## src/rtl/modo1_detector_nota_if.sv

```systemverilog
// Key and verdict bundle between the piano key front end and the mode-1 control unit.
interface modo1_detector_nota_if;
    logic [11:0] botoes;
    logic        tick_tempo;
    logic [3:0]  nota_esperada;
    logic [3:0]  tempo_esperado;
    logic        nota_feita;
    logic [3:0]  nota;
    logic        nota_correta;
    logic        tempo_correto;
    logic [4:0]  db_duracao;
    logic [1:0]  db_estado;

    modport master (
        output botoes, tick_tempo, nota_esperada, tempo_esperado,
        input  nota_feita, nota, nota_correta, tempo_correto, db_duracao, db_estado
    );

    modport slave (
        input  botoes, tick_tempo, nota_esperada, tempo_esperado,
        output nota_feita, nota, nota_correta, tempo_correto, db_duracao, db_estado
    );
endinterface

```

## src/rtl/modo1_detector_nota.sv

```systemverilog
// Mode-1 key front end: synchronise, debounce and encode the 12 piano keys, then judge note and hold time.
// Optional duration measurement and tempo check are built when MODO1_DETECTOR_TEMPO_EN is defined.
module modo1_detector_nota #(
    parameter int DEBOUNCE   = 250000,
    parameter int TOLERANCIA = 1
) (
    input  logic                  clock,
    input  logic                  reset,
    modo1_detector_nota_if.slave  bus
);
    localparam int CNT_W = (DEBOUNCE > 1) ? $clog2(DEBOUNCE) : 1;
    localparam logic [CNT_W-1:0] CNT_MAX = CNT_W'(DEBOUNCE - 1);

    typedef enum logic [1:0] {
        OCIOSO       = 2'd0,
        FILTRA_PRESS = 2'd1,
        PRESSIONADO  = 2'd2,
        FILTRA_SOLTA = 2'd3
    } estado_t;

    estado_t          estado_q, estado_d;
    logic [11:0]      sync1_q, sync1_d;
    logic [11:0]      botoes_s_q, botoes_s_d;
    logic [11:0]      captura_q, captura_d;
    logic [CNT_W-1:0] cnt_q, cnt_d;
    logic [3:0]       nota_q, nota_d;
    logic             nota_feita_q, nota_feita_d;
    logic             nota_correta_q, nota_correta_d;
    logic             tempo_correto_q, tempo_correto_d;
    logic             soltura;

    // Lowest set bit wins when several keys form a chord.
    function automatic logic [3:0] menor_bit(input logic [11:0] v);
        logic [3:0] idx;
        idx = 4'hF;
        for (int i = 11; i >= 0; i--) begin
            if (v[i]) idx = 4'(i);
        end
        return idx;
    endfunction

    always_comb begin
        sync1_d    = bus.botoes;
        botoes_s_d = sync1_q;
        estado_d   = estado_q;
        captura_d  = captura_q;
        cnt_d      = cnt_q;
        nota_d     = nota_q;
        case (estado_q)
            OCIOSO: begin
                if (botoes_s_q != '0) begin
                    captura_d = botoes_s_q;
                    cnt_d     = '0;
                    estado_d  = FILTRA_PRESS;
                end
            end
            FILTRA_PRESS: begin
                if (botoes_s_q != captura_q) begin
                    estado_d = OCIOSO;
                end else if (cnt_q == CNT_MAX) begin
                    estado_d = PRESSIONADO;
                    nota_d   = menor_bit(captura_q);
                end else begin
                    cnt_d = cnt_q + CNT_W'(1);
                end
            end
            PRESSIONADO: begin
                if (botoes_s_q != captura_q) begin
                    cnt_d    = '0;
                    estado_d = FILTRA_SOLTA;
                end
            end
            FILTRA_SOLTA: begin
                if (botoes_s_q == captura_q) begin
                    estado_d = PRESSIONADO;
                end else if (cnt_q == CNT_MAX) begin
                    estado_d = OCIOSO;
                end else begin
                    cnt_d = cnt_q + CNT_W'(1);
                end
            end
            default: estado_d = OCIOSO;
        endcase
        nota_feita_d   = (estado_d == PRESSIONADO) || (estado_d == FILTRA_SOLTA);
        soltura        = (estado_q == FILTRA_SOLTA) && (estado_d == OCIOSO);
        nota_correta_d = soltura ? (nota_q == bus.nota_esperada) : nota_correta_q;
    end

`ifdef MODO1_DETECTOR_TEMPO_EN
    localparam logic [5:0] TOL6 = 6'(TOLERANCIA);

    logic [4:0] duracao_q, duracao_d;

    function automatic logic tempo_ok(input logic [4:0] dur, input logic [3:0] esperado);
        logic [5:0] a, b, d;
        a = {1'b0, dur};
        b = {2'b00, esperado};
        d = (a >= b) ? (a - b) : (b - a);
        return d <= TOL6;
    endfunction

    // A tick on the release edge is deliberately not counted.
    always_comb begin
        duracao_d = duracao_q;
        if ((estado_q == FILTRA_PRESS) && (estado_d == PRESSIONADO)) begin
            duracao_d = '0;
        end else if (bus.tick_tempo && nota_feita_q && !soltura && (duracao_q != 5'd31)) begin
            duracao_d = duracao_q + 5'd1;
        end
        tempo_correto_d = soltura ? tempo_ok(duracao_q, bus.tempo_esperado) : tempo_correto_q;
    end

    always_ff @(posedge clock or posedge reset) begin
        if (reset) duracao_q <= '0;
        else       duracao_q <= duracao_d;
    end

    assign bus.db_duracao = duracao_q;
`else
    logic unused_tempo;
    assign unused_tempo    = ^{bus.tick_tempo, bus.tempo_esperado};
    assign tempo_correto_d = soltura ? 1'b1 : tempo_correto_q;
    assign bus.db_duracao  = 5'd0;
`endif

    always_ff @(posedge clock or posedge reset) begin
        if (reset) begin
            estado_q        <= OCIOSO;
            sync1_q         <= '0;
            botoes_s_q      <= '0;
            captura_q       <= '0;
            cnt_q           <= '0;
            nota_q          <= 4'hF;
            nota_feita_q    <= 1'b0;
            nota_correta_q  <= 1'b0;
            tempo_correto_q <= 1'b0;
        end else begin
            estado_q        <= estado_d;
            sync1_q         <= sync1_d;
            botoes_s_q      <= botoes_s_d;
            captura_q       <= captura_d;
            cnt_q           <= cnt_d;
            nota_q          <= nota_d;
            nota_feita_q    <= nota_feita_d;
            nota_correta_q  <= nota_correta_d;
            tempo_correto_q <= tempo_correto_d;
        end
    end

    assign bus.nota_feita    = nota_feita_q;
    assign bus.nota          = nota_q;
    assign bus.nota_correta  = nota_correta_q;
    assign bus.tempo_correto = tempo_correto_q;
    assign bus.db_estado     = estado_q;
endmodule

```

## src/flat_wrapper.sv

```systemverilog
// flat-port wrapper written by rule: the top's interface ports become plain ports
module modo1_detector_nota_flat 
#(
    parameter int DEBOUNCE   = 250000,
    parameter int TOLERANCIA = 1
)
  (clock, reset, bus_botoes, bus_tick_tempo, bus_nota_esperada, bus_tempo_esperado, bus_nota_feita, bus_nota, bus_nota_correta, bus_tempo_correto, bus_db_duracao, bus_db_estado);
  modo1_detector_nota_if bus_i ();
  input  logic clock;
  input  logic reset;
  input wire logic [$bits(bus_i.botoes)-1:0] bus_botoes;
  input wire logic [$bits(bus_i.tick_tempo)-1:0] bus_tick_tempo;
  input wire logic [$bits(bus_i.nota_esperada)-1:0] bus_nota_esperada;
  input wire logic [$bits(bus_i.tempo_esperado)-1:0] bus_tempo_esperado;
  output wire logic [$bits(bus_i.nota_feita)-1:0] bus_nota_feita;
  output wire logic [$bits(bus_i.nota)-1:0] bus_nota;
  output wire logic [$bits(bus_i.nota_correta)-1:0] bus_nota_correta;
  output wire logic [$bits(bus_i.tempo_correto)-1:0] bus_tempo_correto;
  output wire logic [$bits(bus_i.db_duracao)-1:0] bus_db_duracao;
  output wire logic [$bits(bus_i.db_estado)-1:0] bus_db_estado;
  assign bus_i.botoes = bus_botoes;
  assign bus_i.tick_tempo = bus_tick_tempo;
  assign bus_i.nota_esperada = bus_nota_esperada;
  assign bus_i.tempo_esperado = bus_tempo_esperado;
  assign bus_nota_feita = bus_i.nota_feita;
  assign bus_nota = bus_i.nota;
  assign bus_nota_correta = bus_i.nota_correta;
  assign bus_tempo_correto = bus_i.tempo_correto;
  assign bus_db_duracao = bus_i.db_duracao;
  assign bus_db_estado = bus_i.db_estado;
  modo1_detector_nota #(.DEBOUNCE(DEBOUNCE), .TOLERANCIA(TOLERANCIA)) u_core (.clock(clock), .reset(reset), .bus(bus_i));
endmodule
```

## config.mk

```make
export PLATFORM = ihp-sg13g2
export DESIGN_NAME = modo1_detector_nota_flat
export DESIGN_NICKNAME = d
export VERILOG_FILES = /design/src/rtl/modo1_detector_nota_if.sv /design/src/rtl/modo1_detector_nota.sv /design/src/flat_wrapper.sv
export SDC_FILE = /design/constraint.sdc
export NUM_CORES = 1
export LEC_CHECK = 0
export ABC_CLOCK_PERIOD_IN_PS = 1500
export BUFFER_PORTS_ARGS = -buffer_cell sg13g2_buf_2
export CAP_MARGIN = 20
export CORE_ASPECT_RATIO = 0.75
export CORE_MARGIN = 35
export CORE_UTILIZATION = 29
export CTS_BUF_LIST = sg13g2_buf_2
export CTS_CLUSTER_DIAMETER = 150
export CTS_CLUSTER_SIZE = 7
export DETAILED_ROUTE_END_ITERATION = 6
export GPL_ROUTABILITY_DRIVEN = 1
export PLACE_DENSITY = 0.47
export SLEW_MARGIN = 20
export SYNTH_ARGS = -nofsm -noshare
export SYNTH_HDL_FRONTEND = slang
export SYNTH_SLANG_ARGS = --single-unit
```

## constraint.sdc

```tcl
create_clock -name clock -period 1.5 [get_ports clock]
set_input_delay 0.15 -clock clock [delete_from_list [all_inputs] [get_ports clock]]
set_output_delay 0.15 -clock clock [all_outputs]
set_load 0.01 [all_outputs]
```

---- After elaboration in Yosys (flattened, before gate mapping) ----
Index checks and enable logic that the tools add are counted.
word-level totals
  logic and storage cells ................. 57
  memories ................................ 0
  ROM bits ................................ 0
  bits in latches ......................... 0
  input bits .............................. 23
  RAM bits ................................ 0
  output and inout port bits .............. 14
  bits in registers ....................... 63
operators by class
  div/mod/pow operators ................... 0
  reductions and logical operators ........ 8
  bitwise logic cells ..................... 1
  equal/unequal tests ..................... 13
  $mul .................................... 0
  add/subtract/negate cells ............... 1
  magnitude comparators ................... 0
  mux-type cells .......................... 25
  shifts and indexed selects .............. 0
operators with widths
  kind                     number
  $mux W18                 5
  $pmux W18 S4             1
  $mux W4                  8
  $add A18 B1 Y18 const B  1
  $eq A18 B18 Y1 const B   1
  $eq A12 B12 Y1           1
  $mux W2                  6
  $mux W3                  4
  $ne A12 B12 Y1           1
  $reduce_bool A12 Y1      1
  $eq A2 B2 Y1 const B     4
  $pmux W2 S4              1
  $eq A4 B4 Y1             1
  $logic_not A2 Y1         2
  $ne A2 B1 Y1 const B     2
  $ne A2 B2 Y1 const B     2
  $reduce_and A4 Y1        1
  $reduce_and A3 Y1        1
  $eq A2 B1 Y1 const B     1
  $reduce_and A2 Y1        1
  $logic_and A1 B1 Y1      1
  $logic_or A1 B1 Y1       1
  $not A1 Y1               1

---- Depth between registers and ports, before layout ----
  depth after elaboration ................. 12
  mapped depth ............................ 9

---- Least setup slack after synthesis ----
No wires, ideal clock.
  kind .................................... register to register
  start ................................... reg u_core.captura_q[8]
  end ..................................... reg u_core.cnt_q[15]
  data required time ...................... 1372 ps
  slack ................................... 126 ps
  setup time .............................. 128 ps
  clock period less this slack ............ 1374 ps
  cell stages (with the launch flop) ...... 10
  buffers on the path ..................... 2
  arrival ................................. 1246 ps
  cells stage by stage .................... dfrbpq_1 xor2_1 nor4_1 and3_1 buf_2 a21oi_1 a21o_1 buf_4 or3_1 a21oi_1
between the ends
  longest elaborated chain between the ends .. 3
RTL lines
  what                                                           RTL line                                                                         text
  from (decl)                                                    modo1_detector_nota.sv:24                                                        logic [11:0] captura_q, captura_d;
  from (signal assigned)                                         modo1_detector_nota.sv:141                                                       captura_q <= captura_d;
  $eq A12 B12 Y1 / $ne A12 B12 Y1 (equally long branches)        modo1_detector_nota.sv:74, modo1_detector_nota.sv:58, modo1_detector_nota.sv:68
  $ne A2 B2 Y1 (no line) / $ne A2 B1 Y1 (equally long branches)  n/a
  $reduce_and A4 Y1 (no line) *                                  n/a
  to (signal assigned)                                           modo1_detector_nota.sv:142                                                       cnt_q <= cnt_d;
  to (decl)                                                      modo1_detector_nota.sv:25                                                        logic [CNT_W-1:0] cnt_q, cnt_d;
Mark *: on every way between the ends. The rest lies on a longest branch, timed or not.
A chain may end at the register's enable or synchronous reset.

---- Final worst setup path ----
  start ................................... reg u_core.captura_q[8]
  end ..................................... reg u_core.nota_q[0] (netlist: u_core.bus.nota[0])
between the ends
  longest elaborated chain between the ends .. 9
RTL lines
  what                   RTL line                    text
  $mux W3                modo1_detector_nota.sv:37   if (v[i]) idx = 4'(i);
  $mux W4 (8 in series)  modo1_detector_nota.sv:37
  to (signal assigned)   modo1_detector_nota.sv:143  nota_q <= nota_d;
  to (decl)              modo1_detector_nota.sv:26   logic [3:0] nota_q, nota_d;
Parallel ways exist; a longest one is shown, timed or not.

==> reports/qor.yml <==
status: "finished, violations left"
failed_checks: "max-fanout violations"
ys_warn_count: 1
synth_seq_area_share_pct: 59.3
fin_ws_ns: 0.0422
clock-sinks: 62
fp.dieH_um: 185
synthTopCellsByArea: "dfrbpq_1, mux2_1, xor2_1"
path_clk_slew_ns: 0.06
grt_max_degree: 17
drive_gt1_share_pct: 20.4
cts_made_buffers: 17
yosys.area.top_type: "dfrbpq_1"
cap_violations: 0
p_leak_nw: 669
vdd_drop_max_uv: 4130
num_io_pins: 37
grt_first_pass_wirelength_mm: 15.2
die_area_sq_mm: 0.0414
hp-start: "bus_nota_esperada[1]"
wl_metal3_mm: 5.09
first_iter_violations: 93
slew_violations: 0
worstPathArrival_ns: 1.64
first_pass_iters: 4
powerDensity_mw_per_mm2: 465
hp-class: "primary input to flip-flop"
synth-seq-cells: 62
nets: 424
hold_end: "u_core.bus.nota_correta$_DFFE_PP0P_"
path_class: "flip-flop to flip-flop"
synth_top_area_share_pct: 59.3
row_count: 29
antenna_found_initial: 0
slowest_stage: "dfrbpq_2"
coreArea_sq_mm: 0.0168
design_area_sq_mm: 0.00646
routed_wl_mm: 9.58
r2r-start: "u_core.captura_q[8]$_DFFE_PP0P_"
hold_depth: 4
synth.distinct_cells: 29
r2r_end: "u_core.bus.nota[0]$_DFFE_PP1P_"
portBuffers: 26
fin_crit_ns: 1.46
area_growth_pct: 26.2
maxSlewHeadroom_pct: 90.2
vias_per_cell: 5.62
hold_viol_final: 0
placed_area_sq_mm: 0.00588
ys_top_cells_by_count: "dfrbpq_1, o21ai_1, inv_1, nor4_1, xor2_1"
ff2ff_setup_slack_ns: 0.04
dr_wl_metal4_um: 25
tap_cells: 0
insertion_delay_ns: 0.32
synthCells: 267
max_freq_mhz: 686
wl_per_cell_um: 23.9
postSynthAreaPerCell_sq_um: 19.2
max_stage_delay_ns: 0.20
vias: 2254
crit_chain: "xor2_1 -> nor4_2 -> buf_2 -> and3_2 -> buf_2 -> nand4_1 -> nor2_1 -> buf_4 -> o21ai_1 -> o21ai_1"
cp_max_fo: 8
n_antenna_cell: 0
crit_buf_inv: 3
drv_fanout: 1
syn-cell-area_sq_mm: 0.00512
start_util_pct: 30.5
place.gp.congestion: 0.499
required_ns: 1.68
track_usage_pct: 3.20
crit_path_end_kind: "flip-flop"
max_slew.worst_pin.slew_ns: 0.245
dp_slack_ns: -0.0278
reg2reg_depth: 10
fin_crit_sh_pct: 97.2
die-width_um: 223
cts_tree: "built"
yosysMostFrequentCell: "dfrbpq_1"
remaining_drc_errors: 0
clockRootBuffer: "buf_2"
cp-start-kind: "flip-flop"
routedLengthmetal2_mm: 4.47
clock_path_buffers: 2
hpwl_mm: 7.45
ctsHtreeMaxLevel: 4
gr-total-overflow: 0
ant_nets: 0
finalClockSkew_ns: 0.0183
finalSetupViolations: 0
power_w: 0.00300
ys.flop_type: "dfrbpq_1"
whs_ns: 0.0915
rsz0062_at_grt: "yes"
grt_pass1_vias: 2566
critical-path-top-delay-family: "simple AND/OR/NAND/NOR gates"
## kinds of logic after synthesis
logic type      count (synthesis)  share of synthesized area, %
simple gates                   94                          17.3
flops                          62                          59.3
compound gates                 43                          8.29
buf+inv                        32                          4.14
xor+xnor                       22                          6.23
mux                            13                          4.60
other cells                     1                         0.142
## area by class of cell
cell class,instances,area [sq um]
fillers,1072,10300
flip-flops and latches,62,3040
multi-input cells,172,1990
repair buffers,124,1120
clock buffers,17,154
inverters,19,105
tie cells,5,36.3
clock inverters,2,10.9
## report_power, final
group	switching, W	internal [W]
registers	0.0000159	0.00224
clock network	0.000371	0.000223
logic	0.0000761	0.0000795
## placed cells by master (no fill, tap or decap), types with 2 or more instances in the layout
cell type and instances:
a21o_1 4, a21oi_1 12, a21oi_2 3, a221oi_1 2, and2_1 3, buf_1 70
buf_2 54, buf_4 4, dfrbpq_1 58, dfrbpq_2 4, dlygate4sd3_1 12, inv_1 20
mux2_1 13, nand2_1 11, nand2_2 2, nand2b_1 5, nand3_1 13, nand4_1 7
nor2_1 12, nor2b_1 4, nor3_1 6, nor4_1 8, nor4_2 9, o21ai_1 21
or2_1 4, or3_1 5, tielo 5, xnor2_1 6, xor2_1 16
## metrics by stage
step                      setup TNS, ns  utilization (%)  instances
after floorplan                       0                -        271
after CTS                             0             37.4        393
final                                 0             38.5        401
after global routing             -0.434             38.5        401
after global placement          -0.0318             35.0        362
after detailed placement        -0.0440             35.0        362
## repair_timing
action / in CTS / in global routing
hold buffers: 12 / 0
endpoints found under the hold margin: 12 / 0
gates resized for setup: 4 / 23
pin swaps: 1 / 11
setup buffers: 0 / 8
endpoints found under the setup margin: 3 / 21
## state kept, by name, indices dropped and copies added (netlist names)
register	flops
u_core.captura_q	12
u_core.bus.nota_correta	1
u_core.bus.tempo_correto	1
u_core.cnt_q	18
u_core.bus.db_estado	2
u_core.botoes_s_q	12
u_core.botoes_s_d	12
u_core.bus.nota	4
## worst min-delay path, delay by kind of cell
kind | cells | cell delay [ns]
buffers and inverters | 1 | 0.05
AOI/OAI and AO/OA | 1 | 0.05
and+or+nand+nor | 1 | 0.05
xor gates and xnor gates | 1 | 0.05
## routing by layer
| layer | track usage, % | part of all wire (%) |
|---|---|---|
| Metal4 | 0 | 0.26 |
| Metal2 | 6.37 | 47 |
| Metal3 | 6.39 | 53 |
| Metal5 | 0 | 0 |
## worst max path at each step
stage / from / endpoint / slack [ns] / cells after the start
after floorplan: reset / u_core.botoes_s_d[0]$_DFF_PP0_ / 0.05 / 1
after global placement: u_core.botoes_s_q[4]$_DFF_PP0_ / u_core.cnt_q[6]$_DFFE_PP0P_ / -0.02 / 10
after detailed placement: u_core.botoes_s_q[7]$_DFF_PP0_ / u_core.cnt_q[2]$_DFFE_PP0P_ / -0.03 / 8
after CTS: u_core.botoes_s_q[4]$_DFF_PP0_ / u_core.cnt_q[2]$_DFFE_PP0P_ / 0.002 / 10
after global routing: u_core.cnt_q[15]$_DFFE_PP0P_ / u_core.cnt_q[5]$_DFFE_PP0P_ / -0.07 / 10
final: u_core.captura_q[8]$_DFFE_PP0P_ / u_core.bus.nota[0]$_DFFE_PP1P_ / 0.04 / 10
Power figures use the tool's default switching activity.
